--- config.mk ---
export PLATFORM = ihp-sg13g2
export DESIGN_NAME = break_counter_ctrl
export DESIGN_NICKNAME = d
export VERILOG_FILES = /design/src/rtl/break_counter_ctrl.sv
export SDC_FILE = /design/constraint.sdc
export NUM_CORES = 1
export LEC_CHECK = 0
export BUFFER_PORTS_ARGS = -buffer_cell sg13g2_buf_4
export CORE_AREA = 18 18 81 84
export DETAILED_ROUTE_END_ITERATION = 16
export DIE_AREA = 0 0 99 102
export PLACE_DENSITY = 0.44
export SETUP_SLACK_MARGIN = 0.3
export SKIP_CTS_REPAIR_TIMING = 1
export SLEW_MARGIN = 20
export SYNTH_ARGS = -nofsm -noshare
export SYNTH_HDL_FRONTEND = slang
export SYNTH_SLANG_ARGS = --single-unit
--- constraint.sdc ---
create_clock -name i_clock -period 0.8 [get_ports i_clock]
set_input_delay 0.04 -clock i_clock [delete_from_list [all_inputs] [get_ports i_clock]]
set_output_delay 0.04 -clock i_clock [all_outputs]
set_load 0.02 [all_outputs]
--- src/rtl/break_counter_ctrl.sv ---
// Button-driven wrapping up/down counter with LED drive for the break-away PMOD.
// Optional auto-repeat on a held inc/dec button: define BREAK_CTRL_AUTOREPEAT_EN.
module break_counter_ctrl #(
    parameter int unsigned WIDTH         = 3,
    parameter int unsigned REPEAT_DELAY  = 12000000,
    parameter int unsigned REPEAT_PERIOD = 3000000
) (
    input  logic             i_clock,
    input  logic             i_reset_n,
    input  logic             i_button_inc,
    input  logic             i_button_clr,
    input  logic             i_button_dec,
    output logic [WIDTH-1:0] o_count,
    output logic             o_event,
    output logic [1:0]       o_op,
    output logic             o_wrap,
    output logic [4:0]       o_leds
);

    localparam logic [1:0] OP_NONE = 2'b00;
    localparam logic [1:0] OP_INC  = 2'b01;
    localparam logic [1:0] OP_DEC  = 2'b10;
    localparam logic [1:0] OP_CLR  = 2'b11;

    if (WIDTH < 1 || WIDTH > 8 || REPEAT_DELAY < 2 || REPEAT_PERIOD < 2) begin : g_param_check
        $error("break_counter_ctrl: illegal parameter value");
    end

    logic [2:0]       level;
    logic [2:0]       rise;
    logic [2:0]       prev_q;
    logic [1:0]       op_rise;
    logic [1:0]       op_d;
    logic [WIDTH-1:0] count_q, count_d;
    logic             wrap_q, wrap_d;
    logic             event_q;
    logic [1:0]       op_q;
    logic [4:0]       leds_q, leds_d;
    logic [2:0]       cnt_low;

    // Bit order throughout: [0]=inc, [1]=dec, [2]=clr.
    assign level = {i_button_clr, i_button_dec, i_button_inc};
    assign rise  = level & ~prev_q;

    always_comb begin
        op_rise = OP_NONE;
        if (rise[2])                op_rise = OP_CLR;
        else if (rise[0] && rise[1]) op_rise = OP_NONE;
        else if (rise[0])           op_rise = OP_INC;
        else if (rise[1])           op_rise = OP_DEC;
    end

`ifdef BREAK_CTRL_AUTOREPEAT_EN
    typedef enum logic [1:0] {ST_IDLE, ST_DELAY, ST_REPEAT} state_t;

    localparam logic [23:0] DELAY_LOAD  = 24'(REPEAT_DELAY - 1);
    localparam logic [23:0] PERIOD_LOAD = 24'(REPEAT_PERIOD - 1);

    state_t      state_q, state_d;
    logic [23:0] timer_q, timer_d;
    logic        rep_dec_q, rep_dec_d;
    logic        held;
    logic        other_rise;

    always_comb begin
        state_d    = state_q;
        timer_d    = timer_q;
        rep_dec_d  = rep_dec_q;
        op_d       = op_rise;
        held       = rep_dec_q ? i_button_dec : i_button_inc;
        other_rise = rise[2] | (rep_dec_q ? rise[0] : rise[1]);
        case (state_q)
            ST_IDLE: begin
                if (op_rise == OP_INC || op_rise == OP_DEC) begin
                    state_d   = ST_DELAY;
                    rep_dec_d = (op_rise == OP_DEC);
                    timer_d   = DELAY_LOAD;
                end
            end
            ST_DELAY, ST_REPEAT: begin
                // A fresh rise wins over a due step; its own op already sits in op_d.
                if (!held || other_rise) begin
                    state_d = ST_IDLE;
                end else if (timer_q == '0) begin
                    op_d    = rep_dec_q ? OP_DEC : OP_INC;
                    timer_d = PERIOD_LOAD;
                    state_d = ST_REPEAT;
                end else begin
                    timer_d = timer_q - 1'b1;
                end
            end
            default: state_d = ST_IDLE;
        endcase
    end

    always_ff @(posedge i_clock or negedge i_reset_n) begin
        if (!i_reset_n) begin
            state_q   <= ST_IDLE;
            timer_q   <= '0;
            rep_dec_q <= 1'b0;
        end else begin
            state_q   <= state_d;
            timer_q   <= timer_d;
            rep_dec_q <= rep_dec_d;
        end
    end
`else
    assign op_d = op_rise;
`endif

    always_comb begin
        count_d = count_q;
        wrap_d  = wrap_q;
        case (op_d)
            OP_INC: begin
                count_d = count_q + 1'b1;
                if (count_q == '1) wrap_d = 1'b1;
            end
            OP_DEC: begin
                count_d = count_q - 1'b1;
                if (count_q == '0) wrap_d = 1'b1;
            end
            OP_CLR: begin
                count_d = '0;
                wrap_d  = 1'b0;
            end
            default: ;
        endcase
        // Narrow counters zero-extend, so missing count bits show as dark LEDs.
        cnt_low = 3'(count_d);
        leds_d  = {cnt_low[2], cnt_low[0], |level, wrap_d, cnt_low[1]};
    end

    always_ff @(posedge i_clock or negedge i_reset_n) begin
        if (!i_reset_n) begin
            prev_q  <= '1;
            count_q <= '0;
            wrap_q  <= 1'b0;
            event_q <= 1'b0;
            op_q    <= OP_NONE;
            leds_q  <= '0;
        end else begin
            prev_q  <= level;
            count_q <= count_d;
            wrap_q  <= wrap_d;
            event_q <= (op_d != OP_NONE);
            op_q    <= op_d;
            leds_q  <= leds_d;
        end
    end

    assign o_count = count_q;
    assign o_event = event_q;
    assign o_op    = op_q;
    assign o_wrap  = wrap_q;
    assign o_leds  = leds_q;

endmodule

# Word-level counts from Yosys, hierarchy flattened
# Cells that the tools add are included.
# word_totals
reg_bits	15
in_bits	5
# op_classes
n_reduce_logical	4
add_sub_neg	2
bitwise	2
eq_ne	4
n_mux	8
# ops
op	n
$pmux 3 s3	1
$mux 2	4
$eq 2x2->1 const B	2
$add 3x1->3 const B	1
$and 3x3->3	1
$eq 3x3->1 const B	1
$logic_not 3->1	1
$not 3->3	1
$pmux 1 s3	1
$reduce_or 3->1	1
$sub 3x1->3 const B	1
$eq 2x1->1 const B	1
$mux 1	2
$reduce_bool 2->1	1
$logic_and 1x1->1	1

# Longest topological paths before layout
# Gate-level depths: netlist of run 1.
# logic_depth
ltp_word	8
mapped_depth	5
ltp_nobuf	4

# Worst setup path before layout of run 1
# Ideal clock, no wire load.
# synth_path
kind	register to register
start	register prev_q[0]
end	register leds_q[0], in the netlist o_leds[0]
arrival_ns	0.657
stages_incl_launch_ff	6
slack_ns	0.015
n_path_buf	1
path_cell_list	dfrbpq_1 -> and2_2 -> buf_8 -> or3_2 -> a21o_1 -> a22oi_1
# synth_between
elab_chain_len	7
# synth_rtl
element	line	source
from (decl)	31	logic [2:0] prev_q;
from (signal assigned)	143	prev_q <= level;
$not 3->3 *	43	assign rise = level & ~prev_q;
$and 3x3->3 *	43	
$mux 2 / $logic_and 1x1->1 (equally long branches)	49, 48	
$mux 2 *	48	else if (rise[0] && rise[1]) op_rise = OP_NONE;
$mux 2 *	47	if (rise[2]) op_rise = OP_CLR;
$eq 2x2->1 / $eq 2x1->1 (equally long branches)	114	case (op_d)
$pmux 3 s3 *	114	
to (signal assigned)	148	leds_q <= leds_d;
to (decl)	38	logic [4:0] leds_q, leds_d;
# Mark *: on every way between the ends. The rest lies on a longest branch, timed or not.

# Worst setup path after layout of run 1
# layout_path
start	register prev_q[0]
end	register count_q[2], in the netlist o_count[2]
# layout_between
elab_chain_len	7
# layout_rtl
element	line	source
$not 3->3 *	43	
$and 3x3->3 *	43	
$mux 2 / $logic_and 1x1->1 (equally long branches)	49, 48	
$mux 2 *	48	
$mux 2 *	47	
$eq 2x2->1 / $eq 2x1->1 (equally long branches)	114	
$pmux 3 s3 *	114	
to (signal assigned)	144	count_q <= count_d;
to (decl)	34	logic [WIDTH-1:0] count_q, count_d;
# Marks and branches as above.

==> results of run 1 <==
[kinds of logic after synthesis]
| family | after synthesis | share of synthesized area [%] |
|---|---|---|
| AO/OA/AOI/OAI | 6 | 6.583 |
| XOR/XNOR | 2 | 3.194 |
| buffers and inverters | 8 | 7.585 |
| flip-flops | 11 | 59.28 |
| multiplexers | 1 | 1.996 |
| AND/OR/NAND/NOR | 19 | 21.36 |
[critical path: cells and delay by family (launching register included)]
kind          cells  cell delay, ns
simple gates      3            0.30
flops             1            0.18
mux               1            0.13
buf+inv           1            0.08
[layer usage]
layer   up-vias  share of wire, %  track usage, %
Metal5        -                 0               0
Metal4        0              0.92               0
Metal3        4                44           4.422
Metal2      160                55           5.454
Metal1      209                 -               -
[placed cells by master, fill, tap and decap left out, types with 2 or more instances in the layout]
cell and count:
sg13g2_buf_16 2, sg13g2_buf_2 3, sg13g2_nand3_1 3, sg13g2_inv_1 4, sg13g2_dfrbpq_1 9, sg13g2_nand2_1 4, sg13g2_buf_1 5, sg13g2_nand2b_1 2
sg13g2_buf_8 6, sg13g2_and2_1 2, sg13g2_dlygate4sd3_1 2, sg13g2_a21oi_1 2, sg13g2_dfrbpq_2 2, sg13g2_buf_4 10
[registers in the layout (all words and copies together) (netlist names)]
name	count
o_count	1
o_event	1
o_leds	4
o_op	2
prev_q	3
[worst min path at each step]
| stage | end | depth (start not counted) |
|---|---|---|
| finish | prev_q[2]$_DFF_PN1_ | 2 |
| global route | prev_q[2]$_DFF_PN1_ | 2 |
| CTS | prev_q[0]$_DFF_PN1_ | 2 |
| detailed placement | prev_q[0]$_DFF_PN1_ | 2 |
| global placement | prev_q[0]$_DFF_PN1_ | 2 |
| floorplan | prev_q[2]$_DFF_PN1_ | 1 |
[area by class of cell]
class / instances / area (um2)
repair buffers: 25 / 446.3
clock inverters: 1 / 5.443
fillers: 274 / 2665
clock buffers: 3 / 27.22
multi-input cells: 28 / 306.6
inverters: 3 / 16.33
flip-flops and latches: 11 / 542.5
[per-stage QoR]
step                      setup slack, ns  hold slack, ns  total power, uW  utilization (%)  setup TNS, ns
final                            -0.01179         0.01813             1705            33.53       -0.01645
after detailed placement          0.01508          0.1808             1307            27.87              0
after floorplan                   0.02987         0.09930             1105                -              0
after global placement            0.01728          0.1807             1305            27.87              0
after global routing             -0.06594        0.007873             1795            33.53        -0.2463
after CTS                        -0.01112       -0.005531             1496            28.69       -0.01902
[power breakdown]
group	switching (uW)	internal (uW)	total [uW]
clock	113	78.7	192
sequential	79.7	840	920
combinational	197	396	593
total	390	1310	1700
==> reports/results.md, run 1 <==
| Item | Reported | Unit |
|:---|:---|:---|
| Status | finished, violations left | - |
| Violations in the final reports | setup timing | - |
| Synth top area share | 59.28 | % |
| Placed cell count | 62 | - |
| Clock Sinks | 11 | - |
| Portion of the post-synthesis area used by sequential elements | 59.28 | % |
| Share of layout cells above drive strength 1 | 40.85 | % |
| Total Wirelength | 1.628 | mm |
| Count of unique library cells instantiated by Yosys | 23 | - |
| Number of register bits inferred by synthesis | 11 | - |
| Final hold violations | 0 | - |
| Clock root buffer | sg13g2_buf_2 | - |
| WP data required | 0.85 | ns |
| Highest attainable clock frequency | 1.232 | GHz |
| Die outline area | 0.01010 | mm2 |
| Crit share post-route | 101.5 | % |
| Slew at the pin with the worst max-slew slack | 0.1572 | ns |
| Yosys warns | 1 | - |
| Critical Path, Cell by Cell | and2_2 > buf_1 > nor4_2 > nor2b_1 > mux2_1 | - |
| Antenna diode count | 0 | - |
| Worst-case clock buffer depth | 2 | - |
| CTS H-tree lvls | 1 | - |
| TritonCTS clock tree | done | - |
| Wire length the detailed router placed on Metal2 | 903 | um |
| CP max-delay cell | sg13g2_dfrbpq_1 | - |
| Clock-pin transition on the worst setup and hold timing paths | 0.07 | ns |
| Critical R2R Launch | prev_q[0]$_DFF_PN1_ | - |
| Number of max-fanout violations in the final report | 0 | - |
| Later-pin clock latency in the skew report | 0.16 | ns |
| Library cell with the largest summed area after synthesis | sg13g2_dfrbpq_1 | - |
| Row cnt | 17 | - |
| Vias in the first global route | 405 | - |
| Antenna violations before repair | 0 | - |
| Length of the first detailed-routing pass in iterations | 2 | - |
| 1st-iter DRT viols | 41 | - |
| Pin count of the biggest net entering global routing | 8 | - |
| Layout Cell Area excl Fill | 0.001344 | mm2 |
| Post-layout net count | 77 | - |
| Top post-synthesis cells by count | sg13g2_dfrbpq_1 (11), sg13g2_buf_1 (4), sg13g2_nand2_1 (4) | - |
| Source of the critical timing path | prev_q[0]$_DFF_PN1_ | - |
| Final setup violation count | 2 | - |
| Chip Height | 102 | um |
| WL Metal3 | 709 | um |
| Worst setup path class | reg -> reg | - |
| Die width | 99 | um |
| Crit path capture | o_count[2]$_DFFE_PN0P_ | - |
| Crit start category | flip-flop | - |
| Cell types with the largest area share after synthesis | sg13g2_dfrbpq_1 (59%), sg13g2_buf_1 (3.2%), sg13g2_nand2_1 (3.2%), sg13g2_a21oi_1 (3.0%), sg13g2_nand3_1 (3.0%) | - |
| Leakage | 0.1759 | uW |
| Vias per std cell | 5.254 | - |
| Data arrival time at the worst-slack endpoint | 0.86 | ns |
| Max capacitance violation total | 0 | - |
| Wire length on Metal4 | 15 | um |
| Hold path startpoint | i_button_clr | - |
| Cell area after placement | 0.001118 | mm2 |
| # port buffers | 16 | - |
| Peak ir drop on the vdd network | 4467 | uV |
| Post-DRT Antenna Nets | 0 | - |
| Worst setup EP type | flip-flop | - |
| Most frequent cell after synthesis | sg13g2_dfrbpq_1 | - |
| Post-Layout Cell Count | 71 | - |
| Max Transition Viols Final | 0 | - |
| Hold Path Class | in -> reg | - |
| Max FO, Critical Path | 5 | - |
| Worst flop-to-flop path endpoint | o_count[2]$_DFFE_PN0P_ | - |
| Via count | 373 | - |
| Average instance area after synthesis | 19.34 | um2 |
| Final RePlAce weighted congestion | 0.4550 | - |
| Area added between synthesis and finish | 47.90 | % |
| Average detailed-routed wire length per instance | 22.93 | um |
| Post-Syn Nets | 52 | - |
| Post-Syn Instances | 47 | - |
| R2r worst-path depth | 5 | - |
| Number of DRC violations after detailed routing | 0 | - |
| Total CTS buffers | 3 | - |
| Slack of the worst reg-to-reg path | -0.01 | ns |
| Global-route wire length before repair | 2.520 | mm |
| Crit path time final | 0.8118 | ns |
| Worst Clk Skew | 0.005882 | ns |
| Placed wire-length estimate | 1.213 | mm |
| Mapped Area | 909.0 | um2 |
| Longest individual stage delay on the worst path | 0.18 | ns |
| Std-Cell Core Area | 0.004010 | mm2 |
| IO Count | 17 | - |
| Prevailing post-synth register cell | sg13g2_dfrbpq_1 | - |
| Pwr per Cell Area | 1268 | mW/mm2 |
| Total congestion overflow after global routing | 0 | - |
| RSZ-0062 raised after global routing | true | - |
| Initial Util | 22.67 | % |
| GRT Total Usage | 2.451 | % |
| Worst rel slew slack | 93.73 | % |
| Tapcell count | 0 | - |
| Worst Slack Setup Final | -0.01179 | ns |
No activity file was read; power rests on OpenSTA's default activity.
==> run 2, diff against run 1 <==
--- a/config.mk
+++ b/config.mk
@@ -9,7 +9,7 @@
 export CORE_AREA = 18 18 81 84
 export DETAILED_ROUTE_END_ITERATION = 16
 export DIE_AREA = 0 0 99 102
-export PLACE_DENSITY = 0.44
+export PLACE_DENSITY = 0.42
 export SETUP_SLACK_MARGIN = 0.3
 export SKIP_CTS_REPAIR_TIMING = 1
 export SLEW_MARGIN = 20
==> constraint.sdc (replaced) <==
create_clock -name i_clock -period 1.04 [get_ports i_clock]
set_input_delay 0.052 -clock i_clock [delete_from_list [all_inputs] [get_ports i_clock]]
set_output_delay 0.052 -clock i_clock [all_outputs]
set_load 0.02 [all_outputs]
==> run 2 against run 1 <==
Compared with the run above:
- hold slack lost 0.0015 ns
- sequential cell count is the same
- fmax grew 1.8%
- largest cell class unchanged
- the run now ends clean
- sequential share of layout area grew 6.5 points
- power shrank 34%
- final cell count shrank 7.0%
- non-clock buffer count shrank 5
- global-route usage shrank 0.11 points
==> reports/results.md, run 2 (synthesis gave the netlist of run 1 again) <==
| Item | Reported | Unit |
|:---|:---|:---|
| Data arrival time at the worst-slack endpoint | 0.85 | ns |
| Commonest cells after routing, fill and taps aside | sg13g2_buf_4 (16), sg13g2_dfrbpq_1 (10), sg13g2_inv_1 (4), sg13g2_nand2_1 (4), sg13g2_buf_2 (4) | - |
| Highest attainable clock frequency | 1.254 | GHz |
| Hold Path Class | in -> reg | - |
| Std-Cell Core Area | 0.004010 | mm2 |
| Worst setup path class | reg -> reg | - |
| Share of layout cells above drive strength 1 | 39.39 | % |
| Number of DRC violations after detailed routing | 0 | - |
| GRT Total Usage | 2.336 | % |
| Total Wirelength | 1.558 | mm |
| Vias per std cell | 5.212 | - |
| Later-pin clock latency in the skew report | 0.16 | ns |
| Post-Layout Cell Count | 66 | - |
| Clock root buffer | sg13g2_buf_2 | - |
| Length of the first detailed-routing pass in iterations | 3 | - |
| Die width | 99 | um |
| Wire length on Metal4 | 0 | um |
| Layout Cell Area excl Fill | 0.001154 | mm2 |
| Global-route wire length before repair | 2.354 | mm |
| Crit share post-route | 76.66 | % |
| Peak ir drop on the vdd network | 8605 | uV |
| Worst setup EP type | flip-flop | - |
| Vias in the first global route | 377 | - |
| Post-DRT Antenna Nets | 0 | - |
| Wire length the detailed router placed on Metal2 | 828 | um |
| WP data required | 1.09 | ns |
| Max layer used | Metal3 | - |
| Total congestion overflow after global routing | 0 | - |
| Worst slack, placed | 0.2232 | ns |
| Number of flip-flops under the largest register name | 4 | - |
| Clock Sinks | 11 | - |
| Status | finished, final reports clean | - |
| Via count | 344 | - |
| CTS H-tree lvls | 1 | - |
| Critical Path, Cell by Cell | and2_2 > nand4_1 > nor2b_1 > mux2_1 | - |
| Most common library cell in the layout ignoring fill and taps | sg13g2_buf_4 | - |
| Crit path time final | 0.7973 | ns |
| Crit path buffers/inverters | 0 | - |
| IO Count | 17 | - |
| Delay-heaviest family, CP | simple AND/OR/NAND/NOR gates | - |
| Pin count of the biggest net entering global routing | 9 | - |
| Average detailed-routed wire length per instance | 23.61 | um |
| Total Negative Setup Slacks | 0 | ns |
| Clock-pin transition on the worst setup and hold timing paths | 0.06 | ns |
| Final RePlAce weighted congestion | 0.4768 | - |
| # port buffers | 16 | - |
| 1st-iter DRT viols | 13 | - |
| Max capacitance violation total | 0 | - |
| Worst-case clock buffer depth | 2 | - |
| Row cnt | 17 | - |
| Tapcell count | 0 | - |
| Area added between synthesis and finish | 26.95 | % |
| Pwr per Cell Area | 976.4 | mW/mm2 |
| Final hold violations | 0 | - |
| Antenna violations before repair | 0 | - |
| Final core utilization | 28.78 | % |
| Number of max-fanout violations in the final report | 0 | - |
| Crit start category | flip-flop | - |
| TritonCTS clock tree | done | - |
| RSZ-0062 raised after global routing | true | - |
| Final setup violation count | 0 | - |
| Slew at the pin with the worst max-slew slack | 0.1692 | ns |
| Longest individual stage delay on the worst path | 0.19 | ns |
| Max Transition Viols Final | 0 | - |
| Worst Clk Skew | 0.005396 | ns |
| Chip Height | 102 | um |
| Initial Util | 22.67 | % |
| Worst rel slew slack | 93.25 | % |
| Post-layout net count | 72 | - |
| Placed cell count | 59 | - |
| Worst Slack Setup Final | 0.2427 | ns |
| Antenna diode count | 0 | - |
| Total CTS buffers | 3 | - |
| CP max-delay cell | sg13g2_dfrbpq_1 | - |
| Die outline area | 0.01010 | mm2 |
| Max FO, Critical Path | 7 | - |
| Cell area after placement | 0.001096 | mm2 |
| Leakage | 0.1841 | uW |
| WL Metal3 | 730 | um |
| Placed wire-length estimate | 1.233 | mm |
-- run 2: changes by cell type in the layout (fill, tap and decap cells not counted), sizes merged --
cell and change:
buf -3, dlygate4sd3 -2
-- run 2: layout make-up --
| class | instances | area (um2) |
|---|---|---|
| inverter | 3 | 16.33 |
| multi-input combinational | 28 | 301.2 |
| timing repair buffer | 20 | 263.1 |
| clock buffer | 3 | 27.22 |
| sequential | 11 | 540.7 |
| fill | 280 | 2856 |
| clock inverter | 1 | 5.443 |
-- run 2: worst paths after layout --
| kind | start | cells past startpoint | slack [ns] | end |
|---|---|---|---|---|
| min in group asynchronous | i_reset_n | 1 | 0.09 | o_leds[3]$_DFFE_PN0P_ |
| min reg2reg | prev_q[2]$_DFF_PN1_ | 1 | 0.31 | o_leds[0]$_DFFE_PN0P_ |
| max in group asynchronous | i_reset_n | 2 | 0.72 | o_count[2]$_DFFE_PN0P_ |
| max reg2reg | prev_q[0]$_DFF_PN1_ | 4 | 0.24 | o_count[2]$_DFFE_PN0P_ |
| max | prev_q[0]$_DFF_PN1_ | 4 | 0.24 | o_count[2]$_DFFE_PN0P_ |
| min | i_button_inc | 2 | 0.02 | prev_q[0]$_DFF_PN1_ |
-- run 2: worst reg2reg max path, delay by kind of cell, from the launching register on --
family,cells,stage delay [ns]
multiplexers,1,0.13
AND/OR/NAND/NOR,3,0.38
flip-flops,1,0.19
-- run 2: routing by layer --
layer | global-route usage, % | vias to the layer above
Metal5 | 0 | -
Metal4 | 0 | 0
Metal3 | 4.051 | 0
Metal2 | 5.407 | 146
Metal1 | - | 198
-- run 2: power breakdown --
| group | internal [uW] | switching, uW |
|---|---|---|
| clock | 60.5 | 84.0 |
| combinational | 158 | 127 |
| sequential | 644 | 53.9 |
| total | 862 | 265 |
-- run 2: through the flow --
step | hold slack [ns] | power, uW
final | 0.01661 | 1127
after global placement | 0.1964 | 994.5
after floorplan | 0.1113 | 849.7
after global routing | 0.005495 | 1181
after CTS | 0.009397 | 1138
after detailed placement | 0.1944 | 994.3
==> run 3, diff against run 2 <==
==> constraint.sdc (replaced) <==
create_clock -name i_clock -period 0.8 [get_ports i_clock]
set_input_delay 0.04 -clock i_clock [delete_from_list [all_inputs] [get_ports i_clock]]
set_output_delay 0.04 -clock i_clock [all_outputs]
set_load 0.02 [all_outputs]
==> run 3 against run 2 <==
Compared with the run above:
- the flow now finishes with violations (setup timing)
- non-clock buffer count up 9
- critical path type unchanged
- critical path depth increased by 1
- highest routed layer is now Metal4
- final cell count is 14% higher
==> reports/results.md, run 3 (synthesis gave the netlist of run 1 again) <==
| Item | Reported | Unit |
|:---|:---|:---|
| Status | finished, violations left | - |
| Violations in the final reports | setup timing | - |
| Number of flip-flops under the largest register name | 4 | - |
| Final hold violations | 0 | - |
| Data arrival time at the worst-slack endpoint | 0.87 | ns |
| Critical R2R Launch | prev_q[0]$_DFF_PN1_ | - |
| WP data required | 0.84 | ns |
| Crit start category | flip-flop | - |
| Slack of the worst reg-to-reg path | -0.03 | ns |
| Global-route wire length before repair | 2.541 | mm |
| Worst flop-to-flop path endpoint | o_leds[0]$_DFFE_PN0P_ | - |
| Pwr per Cell Area | 1271 | mW/mm2 |
| Number of DRC violations after detailed routing | 0 | - |
| Antenna violations before repair | 0 | - |
| Worst Clk Skew | 0.005444 | ns |
| Final setup violation count | 3 | - |
| Worst setup path class | reg -> reg | - |
| Post-DRT Antenna Nets | 0 | - |
| Critical Path, Cell by Cell | and2_2 > buf_1 > or3_2 > a21o_1 > a22oi_1 | - |
| Worst-case clock buffer depth | 2 | - |
| Crit path time final | 0.8273 | ns |
| Share of layout cells above drive strength 1 | 48.00 | % |
| Hold Path Stages | 2 | - |
| Number of filler cells placed in the layout | 263 | - |
| Max Transition Viols Final | 0 | - |
| WL Metal3 | 720 | um |
| Total Wirelength | 1.654 | mm |
| Area added between synthesis and finish | 57.88 | % |
| Layout Cell Area excl Fill | 0.001435 | mm2 |
| Hold path startpoint | i_button_inc | - |
| Clock-pin transition on the worst setup and hold timing paths | 0.07 | ns |
| Wire length the detailed router placed on Metal2 | 919 | um |
| Number of max-fanout violations in the final report | 0 | - |
| Max capacitance violation total | 0 | - |
| Row cnt | 17 | - |
| Final RePlAce weighted congestion | 0.4920 | - |
| Total Negative Setup Slacks | -0.03871 | ns |
| Worst Slack Setup Final | -0.02734 | ns |
| Die width | 99 | um |
| Wire length on Metal4 | 14 | um |
| Average detailed-routed wire length per instance | 22.05 | um |
| Leakage | 0.1738 | uW |
| Later-pin clock latency in the skew report | 0.16 | ns |
| Clock Sinks | 11 | - |
| Endpoint with the worst hold slack | prev_q[0]$_DFF_PN1_ | - |
| Source of the critical timing path | prev_q[0]$_DFF_PN1_ | - |
| IO Count | 17 | - |
| Vias per std cell | 4.987 | - |
| Cell area after placement | 0.001118 | mm2 |
| Post-layout net count | 81 | - |
| Tapcell count | 0 | - |
| Vias in the first global route | 393 | - |
| Crit share post-route | 103.4 | % |
| Length of the first detailed-routing pass in iterations | 4 | - |
| Most common library cell in the layout ignoring fill and taps | sg13g2_buf_8 | - |
| Max FO, Critical Path | 5 | - |
| Chip Height | 102 | um |
| CTS H-tree lvls | 1 | - |
| Highest attainable clock frequency | 1.209 | GHz |
| Std-Cell Core Area | 0.004010 | mm2 |
| Die outline area | 0.01010 | mm2 |
| CP max-delay cell | sg13g2_dfrbpq_1 | - |
| Pin count of the biggest net entering global routing | 8 | - |
| Total CTS buffers | 3 | - |
| GRT Total Usage | 2.524 | % |
| Slew at the pin with the worst max-slew slack | 0.1515 | ns |
| Worst rel slew slack | 93.96 | % |
| Placed wire-length estimate | 1.261 | mm |
| Peak ir drop on the vdd network | 5407 | uV |
| Hold Path Class | in -> reg | - |
| R2r worst-path depth | 5 | - |
| # port buffers | 16 | - |
| Clock root buffer | sg13g2_buf_2 | - |
| 1st-iter DRT viols | 8 | - |
| Longest individual stage delay on the worst path | 0.18 | ns |
| Commonest cells after routing, fill and taps aside | sg13g2_buf_8 (12), sg13g2_buf_1 (8), sg13g2_dfrbpq_1 (6) | - |
| Worst setup EP type | flip-flop | - |
| TritonCTS clock tree | done | - |
| Via count | 374 | - |
| Total congestion overflow after global routing | 0 | - |
| RSZ-0062 raised after global routing | true | - |
| Antenna diode count | 0 | - |
| Initial Util | 22.67 | % |
==> run 3: changes by cell type in the layout (fill, tap and decap cells not counted), sizes merged <==
cell and change:
buf +8, dlygate4sd3 +1
==> run 3: metal layers <==
layer	up-vias	track usage, %	part of all wire (%)
Metal1	218	-	-
Metal2	154	5.689	56
Metal3	2	4.496	44
Metal4	0	0	0.85
Metal5	-	0	0
==> run 3: through the flow <==
step	worst slack [ns]	cells	util (%)	power [uW]	hold slack [ns]
finish	-0.02734	75	35.79	1823	0.003190
global route	-0.1048	75	35.79	1907	-0.002904
CTS	-0.03670	66	28.69	1504	0.002771
detailed placement	-0.003071	62	27.87	1318	0.1846
global placement	-0.008010	62	27.87	1317	0.1822
floorplan	0.02987	47	-	1105	0.09930
==> run 3: report_power, final <==
part / internal (uW) / switching, uW
clock network: 78.6 / 111
logic: 489 / 231
registers: 847 / 67.4
total: 1410 / 409
==> run 3: layout make-up <==
class	count	area [um2]	share of cell area (%)
Inverter	3	16.33	1.138
Clock buffer	3	27.22	1.896
Sequential cell	11	547.9	38.18
Multi-Input combinational cell	28	313.9	21.87
Timing Repair Buffer	29	524.4	36.54
Clock inverter	1	5.443	0.3793
==> run 3: worst max-delay path: cells and delay by family, from the launching register on <==
family | cells | cell delay [ns]
AOI/OAI and AO/OA | 2 | 0.17
buffers and inverters | 1 | 0.09
DFF | 1 | 0.18
and+or+nand+nor | 2 | 0.27
==> run 3: how the worst max path moves through the flow <==
stage,endpoint,slack (ns),depth (start not counted)
2_1_floorplan,o_leds[3]$_DFFE_PN0P_,0.03,5
6_report,o_leds[0]$_DFFE_PN0P_,-0.03,5
3_3_place_gp,o_leds[3]$_DFFE_PN0P_,-0.008,4
3_5_place_dp,o_leds[3]$_DFFE_PN0P_,-0.003,4
4_1_cts,o_leds[3]$_DFFE_PN0P_,-0.04,4
5_1_grt,o_leds[3]$_DFFE_PN0P_,-0.10,4
